<file path="config.mk">
export PLATFORM = asap7
export DESIGN_NAME = pipe_stage_reg
export DESIGN_NICKNAME = d
export VERILOG_FILES = /design/src/rtl/pipe_stage_reg.sv
export SDC_FILE = /design/constraint.sdc
export NUM_CORES = 1
export LEC_CHECK = 0
export BUFFER_PORTS_ARGS = -buffer_cell BUFx2_ASAP7_75t_R
export CORE_ASPECT_RATIO = 1.4
export CORE_MARGIN = 0.75
export CORE_UTILIZATION = 55
export CORNER = TC
export DETAILED_ROUTE_END_ITERATION = 7
export PLACE_DENSITY_LB_ADDON = 0.12
export SYNTH_ARGS = -nofsm -noshare
export SYNTH_HDL_FRONTEND = slang
export SYNTH_SLANG_ARGS = --single-unit
</file>
<file path="constraint.sdc">
# times in ps, capacitances in fF
create_clock -name clk -period 2440 [get_ports clk]
set_input_delay 366 -clock clk [delete_from_list [all_inputs] [get_ports clk]]
set_output_delay 366 -clock clk [all_outputs]
set_load 2 [all_outputs]
</file>
<file path="src/rtl/pipe_stage_reg.sv">
// Parametrised pipeline stage register with valid/ready handshake, optional skid entry,
// synchronous flush, bubble-gated control output and a saturating stall counter.
module pipe_stage_reg #(
    parameter int                DATA_W      = 128,
    parameter int                CTRL_W      = 16,
    parameter logic [CTRL_W-1:0] CTRL_BUBBLE = '0,
    parameter int                SKID        = 1,
    parameter int                CNT_W       = 16
) (
    input  logic              clk,
    input  logic              reset,
    input  logic              flush,
    input  logic              in_valid,
    output logic              in_ready,
    input  logic [DATA_W-1:0] in_data,
    input  logic [CTRL_W-1:0] in_ctrl,
    output logic              out_valid,
    input  logic              out_ready,
    output logic [DATA_W-1:0] out_data,
    output logic [CTRL_W-1:0] out_ctrl,
    input  logic              stall_clr,
    output logic [CNT_W-1:0]  stall_cnt
);

    localparam logic [CNT_W-1:0] CNT_MAX = '1;
    localparam logic [CNT_W-1:0] CNT_ONE = CNT_W'(1);

    logic              m_valid;
    logic [DATA_W-1:0] m_data;
    logic [CTRL_W-1:0] m_ctrl;
    logic              in_xfer;
    logic              out_xfer;
    logic [CNT_W-1:0]  cnt;

    assign in_xfer   = in_valid & in_ready;
    assign out_xfer  = m_valid & out_ready;
    assign out_valid = m_valid;
    assign out_data  = m_data;
    // Downstream hazard logic must never see a stale control word from a dead entry.
    assign out_ctrl  = m_valid ? m_ctrl : CTRL_BUBBLE;
    assign stall_cnt = cnt;

    generate
        if (SKID != 0) begin : g_skid
            logic              s_valid;
            logic [DATA_W-1:0] s_data;
            logic [CTRL_W-1:0] s_ctrl;

            // Ready comes straight from a flop, so upstream never sees out_ready combinationally.
            assign in_ready = ~s_valid;

            always_ff @(posedge clk or posedge reset) begin
                if (reset) begin
                    m_valid <= 1'b0;
                    m_data  <= '0;
                    m_ctrl  <= CTRL_BUBBLE;
                    s_valid <= 1'b0;
                    s_data  <= '0;
                    s_ctrl  <= CTRL_BUBBLE;
                end else if (flush) begin
                    m_valid <= 1'b0;
                    s_valid <= 1'b0;
                    m_ctrl  <= CTRL_BUBBLE;
                    s_ctrl  <= CTRL_BUBBLE;
                end else if (s_valid) begin
                    if (out_xfer) begin
                        m_data  <= s_data;
                        m_ctrl  <= s_ctrl;
                        s_valid <= 1'b0;
                    end
                end else if (in_xfer) begin
                    if (!m_valid || out_xfer) begin
                        m_valid <= 1'b1;
                        m_data  <= in_data;
                        m_ctrl  <= in_ctrl;
                    end else begin
                        s_valid <= 1'b1;
                        s_data  <= in_data;
                        s_ctrl  <= in_ctrl;
                    end
                end else if (out_xfer) begin
                    m_valid <= 1'b0;
                end
            end
        end else begin : g_single
            assign in_ready = ~m_valid | out_ready;

            always_ff @(posedge clk or posedge reset) begin
                if (reset) begin
                    m_valid <= 1'b0;
                    m_data  <= '0;
                    m_ctrl  <= CTRL_BUBBLE;
                end else if (flush) begin
                    m_valid <= 1'b0;
                    m_ctrl  <= CTRL_BUBBLE;
                end else if (in_xfer) begin
                    m_valid <= 1'b1;
                    m_data  <= in_data;
                    m_ctrl  <= in_ctrl;
                end else if (out_xfer) begin
                    m_valid <= 1'b0;
                end
            end
        end
    endgenerate

    always_ff @(posedge clk or posedge reset) begin
        if (reset) begin
            cnt <= '0;
        end else if (stall_clr) begin
            cnt <= '0;
        end else if (m_valid && !out_ready && (cnt != CNT_MAX)) begin
            cnt <= cnt + CNT_ONE;
        end
    end

endmodule

</file>
==> results of run 1 <==
[sequential cells by signal, summed over array words and instances, names as in the netlist]
signal and flops:
g_skid.s_data 128, out_data 128, g_skid.s_ctrl 16, m_ctrl 16, stall_cnt 16, g_skid.s_valid 1
out_valid 1
[power breakdown]
group          internal (mW)  switching [mW]  leakage (nW)  total [mW]
Clock                 0.0535          0.0522          10.1       0.106
Sequential             0.165          0.0191          54.0       0.184
Combinational         0.0519          0.0507           107       0.103
[cell type report]
| class | count | area, µm² |
|---|---|---|
| Tap cell | 170 | 4.96 |
| Clock inverter | 5 | 0.583 |
| Tie cell | 306 | 13.4 |
| Timing Repair Buffer | 324 | 25.7 |
| Multi-Input combinational cell | 800 | 79.2 |
| Clock buffer | 24 | 6.09 |
| Sequential cell | 306 | 116 |
| Fill cell | 1957 | 126 |
| Inverter | 166 | 7.35 |
[layer usage]
| metal | wire (µm) | global-route usage, % | vias to the layer above |
|---|---|---|---|
| M4 | 560 | 3.00 | 158 |
| M5 | 165 | 2.97 | 0 |
| M3 | 2110 | 23.0 | 1041 |
| M1 | - | - | 5340 |
| M6 | 0 | 0 | 0 |
| M7 | 0 | 0 | - |
| M2 | 1580 | 29.5 | 8278 |
[worst paths after layout]
path	startpoint	endpoint	slack, ps	cells after the start
setup / recovery	out_ready	g_skid.s_data[78]	1605	9
hold / removal	m_ctrl[7]	m_ctrl[7]	58	1
setup reg to reg	out_valid	g_skid.s_data[78]	1730	8
hold reg to reg	m_ctrl[7]	m_ctrl[7]	58	1
max in group asynchronous	reset	out_data[38]	1892	4
min in group asynchronous	reset	g_skid.s_ctrl[14]	301	2
[through the flow]
stage | cell area (µm²) | power (mW) | worst slack, ps | cells | hold slack (ps)
CTS | 252 | 0.393 | 1740 | 2097 | 57.9
global placement | 245 | 0.287 | 1726 | 2068 | 57.8
finish | 253 | 0.393 | 1605 | 2101 | 57.7
floorplan | 224 | 0.263 | 1226 | 1679 | 56.1
global route | 253 | 0.405 | 1667 | 2101 | 59.4
detailed placement | 245 | 0.289 | 1715 | 2068 | 58.2
[kinds of logic (layout without fill, tap and decap cells)]
family,count (synthesis),in the layout,share of synthesized area [%]
AND/OR/NAND/NOR,338,338,14.3
buffers and inverters,267,519,7.23
other,1,306,0.0208
flip-flops,306,306,55.1
AO/OA/AOI/OAI,462,462,23.3
[Yosys cell counts]
cell type / n / area share [%]
AOI21x1: 4 / 0.22
OR5x1: 5 / 0.28
AND5x1: 1 / 0.055
AO22x1: 16 / 1.0
AND3x1: 7 / 0.29
OR2x4: 1 / 0.055
NAND2x1: 274 / 11
OR4x1: 5 / 0.24
NAND3x1: 1 / 0.076
NOR3x1: 1 / 0.076
TIEHIx1: 1 / 0.021
NOR2x1: 24 / 1.0
OA31x2: 1 / 0.10
OR2x2: 5 / 0.21
OAI22x1: 16 / 1.1
OR4x2: 1 / 0.055
OAI21x1: 2 / 0.11
DFFASRHQNx1: 306 / 55
AOI211x1: 7 / 0.58
OR5x2: 1 / 0.062
OR3x1: 7 / 0.29
BUFx3: 21 / 0.87
AO21x1: 135 / 5.6
AND2x2: 3 / 0.12
AO31x2: 1 / 0.11
AND4x1: 2 / 0.097
OA211x2: 134 / 7.4
BUFx6f: 4 / 0.28
BUFx2: 76 / 2.6
OA21x2: 146 / 7.1
INVx1: 166 / 3.4
==> summary.txt, run 1 <==
CP endpoint kind: flop
Clock Sinks: 306
Core ar.: 379 µm²
setup TNS: 0 ps
Pwr Density: 1550 nW/µm²
1st-iter DRT viols: 436
Area Overhead vs Synth: 20.3%
most frequent cells in the layout: 313 x BUFx2, 306 x DFFASRHQNx1, 306 x TIEHIx1
TritonCTS clock tree: done
Final #Nets: 2071
Setup crit start kind: primary input
clock latency on the worst-skew pair: 87 ps
routability cong.: 0.545
Relative slew margins: 6.71%
Row Count: 85
worst-margin pin slew: 299 ps
H-tree depth: 1
Worst-path clk slew: 18 ps
Post-Syn Instances: 1374
die area: 445 µm²
Crit Path Max Fanout: 94
Crit-path slowest cell: BUFx10
Seq/Total Area, Yosys: 55.1%
Die X: 18.0 µm
period utilisation layout: 34.2%
most frequent CP cell: BUFx24
vias per cell: 7.05
CP arrival: 898 ps
port bufs: 311
WP buf/inv: 5
mapped cell area: 211 µm²
Tot GR Track Use: 11.8%
Leak Pwr: 171 nW
DRC Markers: 0
CP peak stage delay: 80 ps
first-pass GRT wire length: 6.96 mm
synthesized flop and latch total: 306
status: finished clean
Peak Freq: 1200 MHz
Final Max Tran Viols: 0
most common cell after layout, fill and taps aside: BUFx2
CP cell instances: BUFx2 -> OR2x2 -> OR3x1 -> BUFx6f -> BUFx10 -> BUFx24 -> BUFx24 -> NAND2x1 -> OA21x2
CP required: 2503 ps
gr ovfl total: 0
Netlist cell types: 31
vias in the first global route: 13600
DRT Pass-1 Iters: 4
Die Y: 24.6 µm
syn_area_per_cell: 0.153 µm²
# hold bufs at CTS: 0
worst min path class: reg2reg
Final setup viols: 0
peak supply drop: 0.00105 V
Syn. warnings: 1
RSZ-0062 raised after global routing: no
fin util: 66.8%
Max Buffers Root-to-Sink: 3
root cell of the clock tree: BUFx8
ant diodes: 0
share of cells above drive strength 1: 33.6%
Initial Util: 55.5%
post-route minimum period: 835 ps
Ports: 312
setup clock skew after layout: 8.58 ps
WL final: 4.41 mm
Post-CTS Setup Inserts: 0
largest net degree at the start of global routing: 190
post-DR wirelength/cell: 2.10 µm
post-CTS sizing: 0
Setup CP Type: in2reg
Post-DRT Antenna Nets: 0
DPL Wire Length: 2.88 mm
Max-cap violations: 0
CTS Buf Count: 17
Hold Violations, Final: 0
family with the most delay on the worst path: buffers and inverters
Vias: 14800
Power figures use the tool's default switching activity.
==> inputs of run 2 (changes only) <==
==> constraint.sdc (replaced) <==
# times in ps, capacitances in fF
create_clock -name clk -period 775 [get_ports clk]
set_input_delay 116.25 -clock clk [delete_from_list [all_inputs] [get_ports clk]]
set_output_delay 116.25 -clock clk [all_outputs]
set_load 2 [all_outputs]
==> summary.txt, run 2 (synthesized netlist as in run 1, its figures left out) <==
vias in the first global route: 13900 (was 13600)
most frequent cells in the layout: 312 x BUFx2, 306 x DFFASRHQNx1, 306 x TIEHIx1 (was 313 x BUFx2, 306 x DFFASRHQNx1, 306 x TIEHIx1)
Setup crit start kind: flop (was primary input)
family with the most delay on the worst path: buffers and inverters (unchanged)
first-pass GRT wire length: 7.12 mm (was 6.96 mm)
Max Buffers Root-to-Sink: 3 (unchanged)
clock latency on the worst-skew pair: 92 ps (was 87 ps)
Setup WS post-layout: 234 ps (was 1605 ps)
DRC Markers: 0 (unchanged)
port bufs: 311 (unchanged)
part of the power in the clock network: 26.9% (about the same)
CP required: 839 ps (was 2503 ps)
DPL Wire Length: 2.99 mm (was 2.88 mm)
Clock Sinks: 306 (unchanged)
Area Overhead vs Synth: 19.8% (was 20.3%)
Peak Freq: 1850 MHz
dpl ws: 292 ps (was 1715 ps)
Crit Path Max Fanout: 90 (was 94)
root cell of the clock tree: BUFx8 (unchanged)
fin util: 66.5% (was 66.8%)
1st-iter DRT viols: 424 (was 436)
status: finished clean (unchanged)
period utilisation layout: 69.9%
NetSw: 385 µW (was 122 µW)
Final #Nets: 2071 (unchanged)
post-CTS sizing: 0 (unchanged)
setup clock skew after layout: 11.2 ps (was 8.58 ps)
Int Power: 850 µW (was 271 µW)
setup TNS: 0 ps (unchanged)
worst min path class: in2reg (was reg2reg)
Pwr Density: 4900 nW/µm² (was 1550 nW/µm²)
post-DR wirelength/cell: 2.16 µm (was 2.10 µm)
Post-DRT Antenna Nets: 0 (unchanged)
DRT Pass-1 Iters: 4 (unchanged)
Row Count: 85 (unchanged)
most common cell after layout, fill and taps aside: BUFx2 (unchanged)
R2R Setup Slk: 234 ps (was 1730 ps)
CP peak stage delay: 151 ps (was 80 ps)
Leak Pwr: 168 nW (was 171 nW)
Core ar.: 379 µm² (unchanged)
TritonCTS clock tree: done (unchanged)
peak supply drop: 0.00336 V (was 0.00105 V)
Post-CTS Setup Inserts: 0 (unchanged)
CP endpoint kind: flop (unchanged)
Relative slew margins: 3.95% (was 6.71%)
Max-cap violations: 0 (unchanged)
Die Y: 24.6 µm (unchanged)
largest net degree at the start of global routing: 165 (was 190)
Gate power share: 26.2% (was 26.1%)
Setup CP Type: reg2reg (was in2reg)
Final Max Tran Viols: 0 (unchanged)
gr ovfl total: 0 (unchanged)
RSZ-0062 raised after global routing: no (unchanged)
die area: 445 µm² (unchanged)
Ports: 312 (unchanged)
Die X: 18.0 µm (unchanged)
switching part of the total: 31.1% (about the same)
CTS Buf Count: 17 (unchanged)
Final setup viols: 0 (unchanged)
WL final: 4.53 mm (was 4.41 mm)
CP arrival: 605 ps (was 898 ps)
vias per cell: 7.13 (was 7.05)
# hold bufs at CTS: 0 (unchanged)
worst-margin pin slew: 307 ps (was 299 ps)
sequential power share: 46.9% (about the same)
Worst-path clk slew: 18 ps (about the same)
Initial Util: 55.5% (unchanged)
H-tree depth: 1 (unchanged)
Vias: 15000 (was 14800)
routability cong.: 0.566 (was 0.545)
share of cells above drive strength 1: 33.5% (was 33.6%)
CP cell instances: INVx4 -> BUFx10 -> NAND2x1 -> OA211x2 -> AO21x1 (was BUFx2 -> OR2x2 -> OR3x1 -> BUFx6f -> BUFx10 -> BUFx24 -> BUFx24 -> NAND2x1 -> OA21x2)
Tot GR Track Use: 12.1% (was 11.8%)
Crit-path slowest cell: DFFASRHQNx1 (was BUFx10)
Hold Violations, Final: 0 (unchanged)
WP buf/inv: 2 (was 5)
post-route minimum period: 541 ps
total chip power: 1.24 mW (was 393 µW)
ant diodes: 0 (unchanged)
[run 2: metal layers]
| layer | wire [µm] | vias to the layer above | global-route usage (%) |
|---|---|---|---|
| M7 | 0 | - | 0 |
| M1 | - | 5339 | - |
| M2 | 1560 | 8389 | 28.6 |
| M3 | 2250 | 1067 | 24.6 |
| M5 | 164 | 0 | 3.01 |
| M4 | 552 | 171 | 3.29 |
| M6 | 0 | 0 | 0 |
[run 2: power groups by stage]
stage               Combinational (mW)  Clock [mW]  Sequential, mW
global route                     0.339       0.346           0.585
floorplan                        0.240           0           0.584
CTS                              0.322       0.334           0.581
detailed placement               0.320           0           0.590
finish                           0.323       0.332           0.580
global placement                 0.317           0           0.587
[run 2: worst register-to-register path: stages, from the launching register on]
cell and delay [ps]:
DFFASRHQNx1 151, INVx4 107, BUFx10 151, NAND2x1 62
OA211x2 30, AO21x1 17
[run 2: path summary, 6_finish.rpt]
path	cells past startpoint	from	to
max	5	g_skid.s_valid	out_data[82]
min	2	flush	out_valid
max reg2reg	5	g_skid.s_valid	out_data[82]
min reg2reg	1	m_ctrl[2]	m_ctrl[2]
max in group asynchronous	3	reset	g_skid.s_data[7]
min in group asynchronous	2	reset	g_skid.s_data[8]
[run 2: area by class of cell]
| cell class | count | area (µm²) |
|---|---|---|
| Fill cell | 2011 | 127 |
| Sequential cell | 306 | 116 |
| Multi-Input combinational cell | 800 | 79.2 |
| Timing Repair Buffer | 324 | 24.6 |
| Tie cell | 306 | 13.4 |
| Inverter | 166 | 7.41 |
| Clock buffer | 24 | 6.14 |
| Tap cell | 170 | 4.96 |
| Clock inverter | 4 | 0.496 |
[run 2: metrics by stage]
step / area [µm²] / hold WS [ps] / cells
floorplan: 224 / 56.1 / 1679
global placement: 245 / 57.6 / 2071
detailed placement: 245 / 58.2 / 2071
CTS: 252 / 42.7 / 2099
global route: 252 / 40.6 / 2100
finish: 252 / 44.2 / 2100
==> inputs of run 3 (changes only) <==
--- a/config.mk
+++ b/config.mk
@@ -5,6 +5,7 @@
 export SDC_FILE = /design/constraint.sdc
 export NUM_CORES = 1
 export LEC_CHECK = 0
+export ABC_AREA = 1
 export BUFFER_PORTS_ARGS = -buffer_cell BUFx2_ASAP7_75t_R
 export CORE_ASPECT_RATIO = 1.4
 export CORE_MARGIN = 0.75
==> constraint.sdc (replaced) <==
# times in ps, capacitances in fF
create_clock -name clk -period 500 [get_ports clk]
set_input_delay 75 -clock clk [delete_from_list [all_inputs] [get_ports clk]]
set_output_delay 75 -clock clk [all_outputs]
set_load 2 [all_outputs]
==> summary.txt, run 3 <==
async set-reset flop share out of synthesis: 100% (unchanged)
Max Buffers Root-to-Sink: 3 (unchanged)
1st-iter DRT viols: 363 (was 424)
Final setup viols: 0 (unchanged)
Setup crit start kind: flop (unchanged)
reg2reg path depth: 6 (was 5)
Most Crowded Layer GR: M2 (unchanged)
Ports: 312 (unchanged)
Finished Layout Cells: 2301 (was 2100)
Peak Freq: 2530 MHz (was 1850 MHz)
Initial Util: 55.5% (about the same)
post-route minimum period: 395 ps (was 541 ps)
Seq/Total Area, Yosys: 51.7% (was 55.1%)
CP cell instances: NAND2x1 -> NOR2x1 -> AND2x2 -> BUFx6f -> NOR2x1 -> AO21x1 (was INVx4 -> BUFx10 -> NAND2x1 -> OA211x2 -> AO21x1)
M2 Use GR: 27.0% (was 28.6%)
Max-cap violations: 0 (unchanged)
post-CTS sizing: 0 (unchanged)
status: finished clean (unchanged)
cell taking the most area after synthesis: DFFASRHQNx1 (unchanged)
Final Max Tran Viols: 0 (unchanged)
Final #Nets: 2264 (was 2071)
Area contributors post-synth: DFFASRHQNx1 52%, NOR2x1 12%, AO21x1 11% (was DFFASRHQNx1 55%, NAND2x1 11%, OA211x2 7.4%)
Post-Syn Instances: 1545 (was 1374)
Row Count: 88 (was 85)
Fillers: 2219 (was 2011)
Clock Sinks: 306 (unchanged)
Inst Count DP: 2269 (was 2071)
# hold bufs at CTS: 0 (unchanged)
vias in the first global route: 14100 (was 13900)
peak supply drop: 0.00279 V (was 0.00336 V)
synthesized flop and latch total: 306 (unchanged)
WHS: 6.33 ps (was 44.2 ps)
CP endpoint kind: flop (unchanged)
ant diodes: 0 (unchanged)
Hold Violations, Final: 0 (unchanged)
syn_area_per_cell: 0.145 µm² (was 0.153 µm²)
H-tree depth: 1 (unchanged)
Pwr Density: 7390 nW/µm² (was 4900 nW/µm²)
first-pass GRT wire length: 7.05 mm (was 7.12 mm)
DRT Pass-1 Iters: 4 (unchanged)
RR Startpoint: g_skid.s_valid (unchanged)
mapped cell area: 224 µm² (was 211 µm²)
DPL Wire Length: 3.16 mm (was 2.99 mm)
Post-DRT Antenna Nets: 0 (unchanged)
Crit-path slowest cell: AND2x2 (was DFFASRHQNx1)
share of the synthesized area in the top cell type: 51.7% (was 55.1%)
die area: 471 µm² (was 445 µm²)
Syn. warnings: 1 (unchanged)
WL final: 4.42 mm (was 4.53 mm)
M2 wire length: 1.57 mm (was 1.56 mm)
clock latency on the worst-skew pair: 89 ps (was 92 ps)
routability cong.: 0.572 (was 0.566)
most frequent CP cell: NOR2x1
Setup CP Type: reg2reg (unchanged)
Worst-path clk slew: 19 ps (was 18 ps)
top cells by count, synth: 311 x NOR2x1, 306 x DFFASRHQNx1, 276 x AO21x1 (was 306 x DFFASRHQNx1, 274 x NAND2x1, 166 x INVx1)
WHS Endpoint: g_skid.s_data[68] (was out_valid)
Setup WS post-layout: 105 ps (was 234 ps)
worst-margin pin slew: 313 ps (was 307 ps)
Top FF cell, synth: DFFASRHQNx1 (unchanged)
M3 routed WL: 2.17 mm (was 2.25 mm)
largest net degree at the start of global routing: 121 (was 165)
root cell of the clock tree: BUFx8 (unchanged)
setup clock skew after layout: 9.19 ps (was 11.2 ps)
post-DR wirelength/cell: 1.92 µm (was 2.16 µm)
most frequent cells in the layout: 315 x BUFx2, 311 x NOR2x1, 306 x DFFASRHQNx1, 306 x TIEHIx1, 276 x AO21x1 (was 312 x BUFx2, 306 x DFFASRHQNx1, 306 x TIEHIx1)
TritonCTS clock tree: done (unchanged)
Die X: 18.6 µm (was 18.0 µm)
gr ovfl total: 0 (unchanged)
Crit Path Max Fanout: 32 (was 90)
reg2reg end: g_skid.s_data[56] (was out_data[82])
worst min path class: in2reg (unchanged)
Leak Pwr: 161 nW (was 168 nW)
most common cell after layout, fill and taps aside: BUFx2 (unchanged)
Area Overhead vs Synth: 19.6% (was 19.8%)
R2R Setup Slk: 105 ps (was 234 ps)
CP required: 566 ps (was 839 ps)
CTS Buf Count: 17 (unchanged)
vias per cell: 6.60 (was 7.13)
Vias: 15200 (was 15000)
RSZ-0062 raised after global routing: no (unchanged)
Die Y: 25.4 µm (was 24.6 µm)
DRC Markers: 0 (unchanged)
Hold Startpoint: in_data[68] (was flush)
M4 routed WL: 525 µm (was 552 µm)
Netlist cell types: 26 (was 31)
Core ar.: 404 µm² (was 379 µm²)
period utilisation layout: 79.0% (was 69.9%)
Relative slew margins: 2.33% (was 3.95%)
share of cells above drive strength 1: 18.9% (was 33.5%)
total chip power: 1.98 mW (was 1.24 mW)
cell with the most instances after synthesis: NOR2x1 (was DFFASRHQNx1)
setup TNS: 0 ps (unchanged)
Post-CTS Setup Inserts: 0 (unchanged)
dpl ws: 118 ps (was 292 ps)
port bufs: 311 (unchanged)
CP peak stage delay: 90 ps (was 151 ps)
Tot GR Track Use: 11.3% (was 12.1%)
CP arrival: 461 ps (was 605 ps)
M3 Use GR: 22.7% (was 24.6%)
hold depth: 2 (unchanged)
grt M4 use: 3.37% (was 3.29%)
[run 3: cell count changes after synthesis, sizes merged, moves of 118 or more]
cell	previous run	this run
NOR2	24	315
AO21	135	276
OA21	146	5
OA211	134	0
OAI21	2	136
NAND2	274	156
[run 3: how the worst max path moves through the flow]
stage                               from                  to  slack [ps]  cells after the start
after floorplan                    reset    g_skid.s_ctrl[0]           9                      1
after global placement          in_valid    g_skid.s_data[0]         120                      7
after detailed placement  g_skid.s_valid   g_skid.s_data[24]         118                      6
after CTS                 g_skid.s_valid   g_skid.s_data[64]         114                      6
after global routing      g_skid.s_valid  g_skid.s_data[103]          95                      6
final                     g_skid.s_valid   g_skid.s_data[56]         105                      6
[run 3: worst max-delay path, delay by kind of cell, from the launching register on]
family | cells | cell delay (ps)
buffers and inverters | 1 | 57
flip-flops | 1 | 87
AND/OR/NAND/NOR | 4 | 188
AO/OA/AOI/OAI | 1 | 19
[run 3: cell type report]
type | count | area, µm² | area share (%)
clock buffer | 26 | 6.34 | 2.37
clock inverter | 4 | 0.656 | 0.245
inverter | 174 | 7.81 | 2.92
multi-input combinational | 964 | 91.7 | 34.2
sequential | 306 | 116 | 43.3
tap | 176 | 5.13 | 1.92
tie | 306 | 13.4 | 4.99
timing repair buffer | 345 | 27.0 | 10.1
[run 3: routing by layer]
layer | part of all wire, % | up-vias
M1 | - | 5734
M2 | 35 | 8366
M3 | 49 | 940
M4 | 12 | 156
M5 | 3.4 | 0
M6 | 0 | 0
M7 | 0 | -
[run 3: through the flow]
stage	util [%]	instance area (µm²)
6_report	66.3	268
5_1_grt	66.3	268
4_1_cts	66.2	267
3_5_place_dp	64.4	260
3_3_place_gp	64.4	260
2_1_floorplan	-	238
[run 3: power breakdown]
| part | internal, mW | switching [mW] |
|---|---|---|
| clock | 0.268 | 0.253 |
| combinational | 0.257 | 0.310 |
| sequential | 0.802 | 0.0909 |
[run 3: cells by family after synthesis]
family / share of synthesized area, %
AO/OA/AOI/OAI: 20.9
flip-flops: 51.7
AND/OR/NAND/NOR: 19.8
other: 0.0195
buffers and inverters: 7.33
XOR/XNOR: 0.286
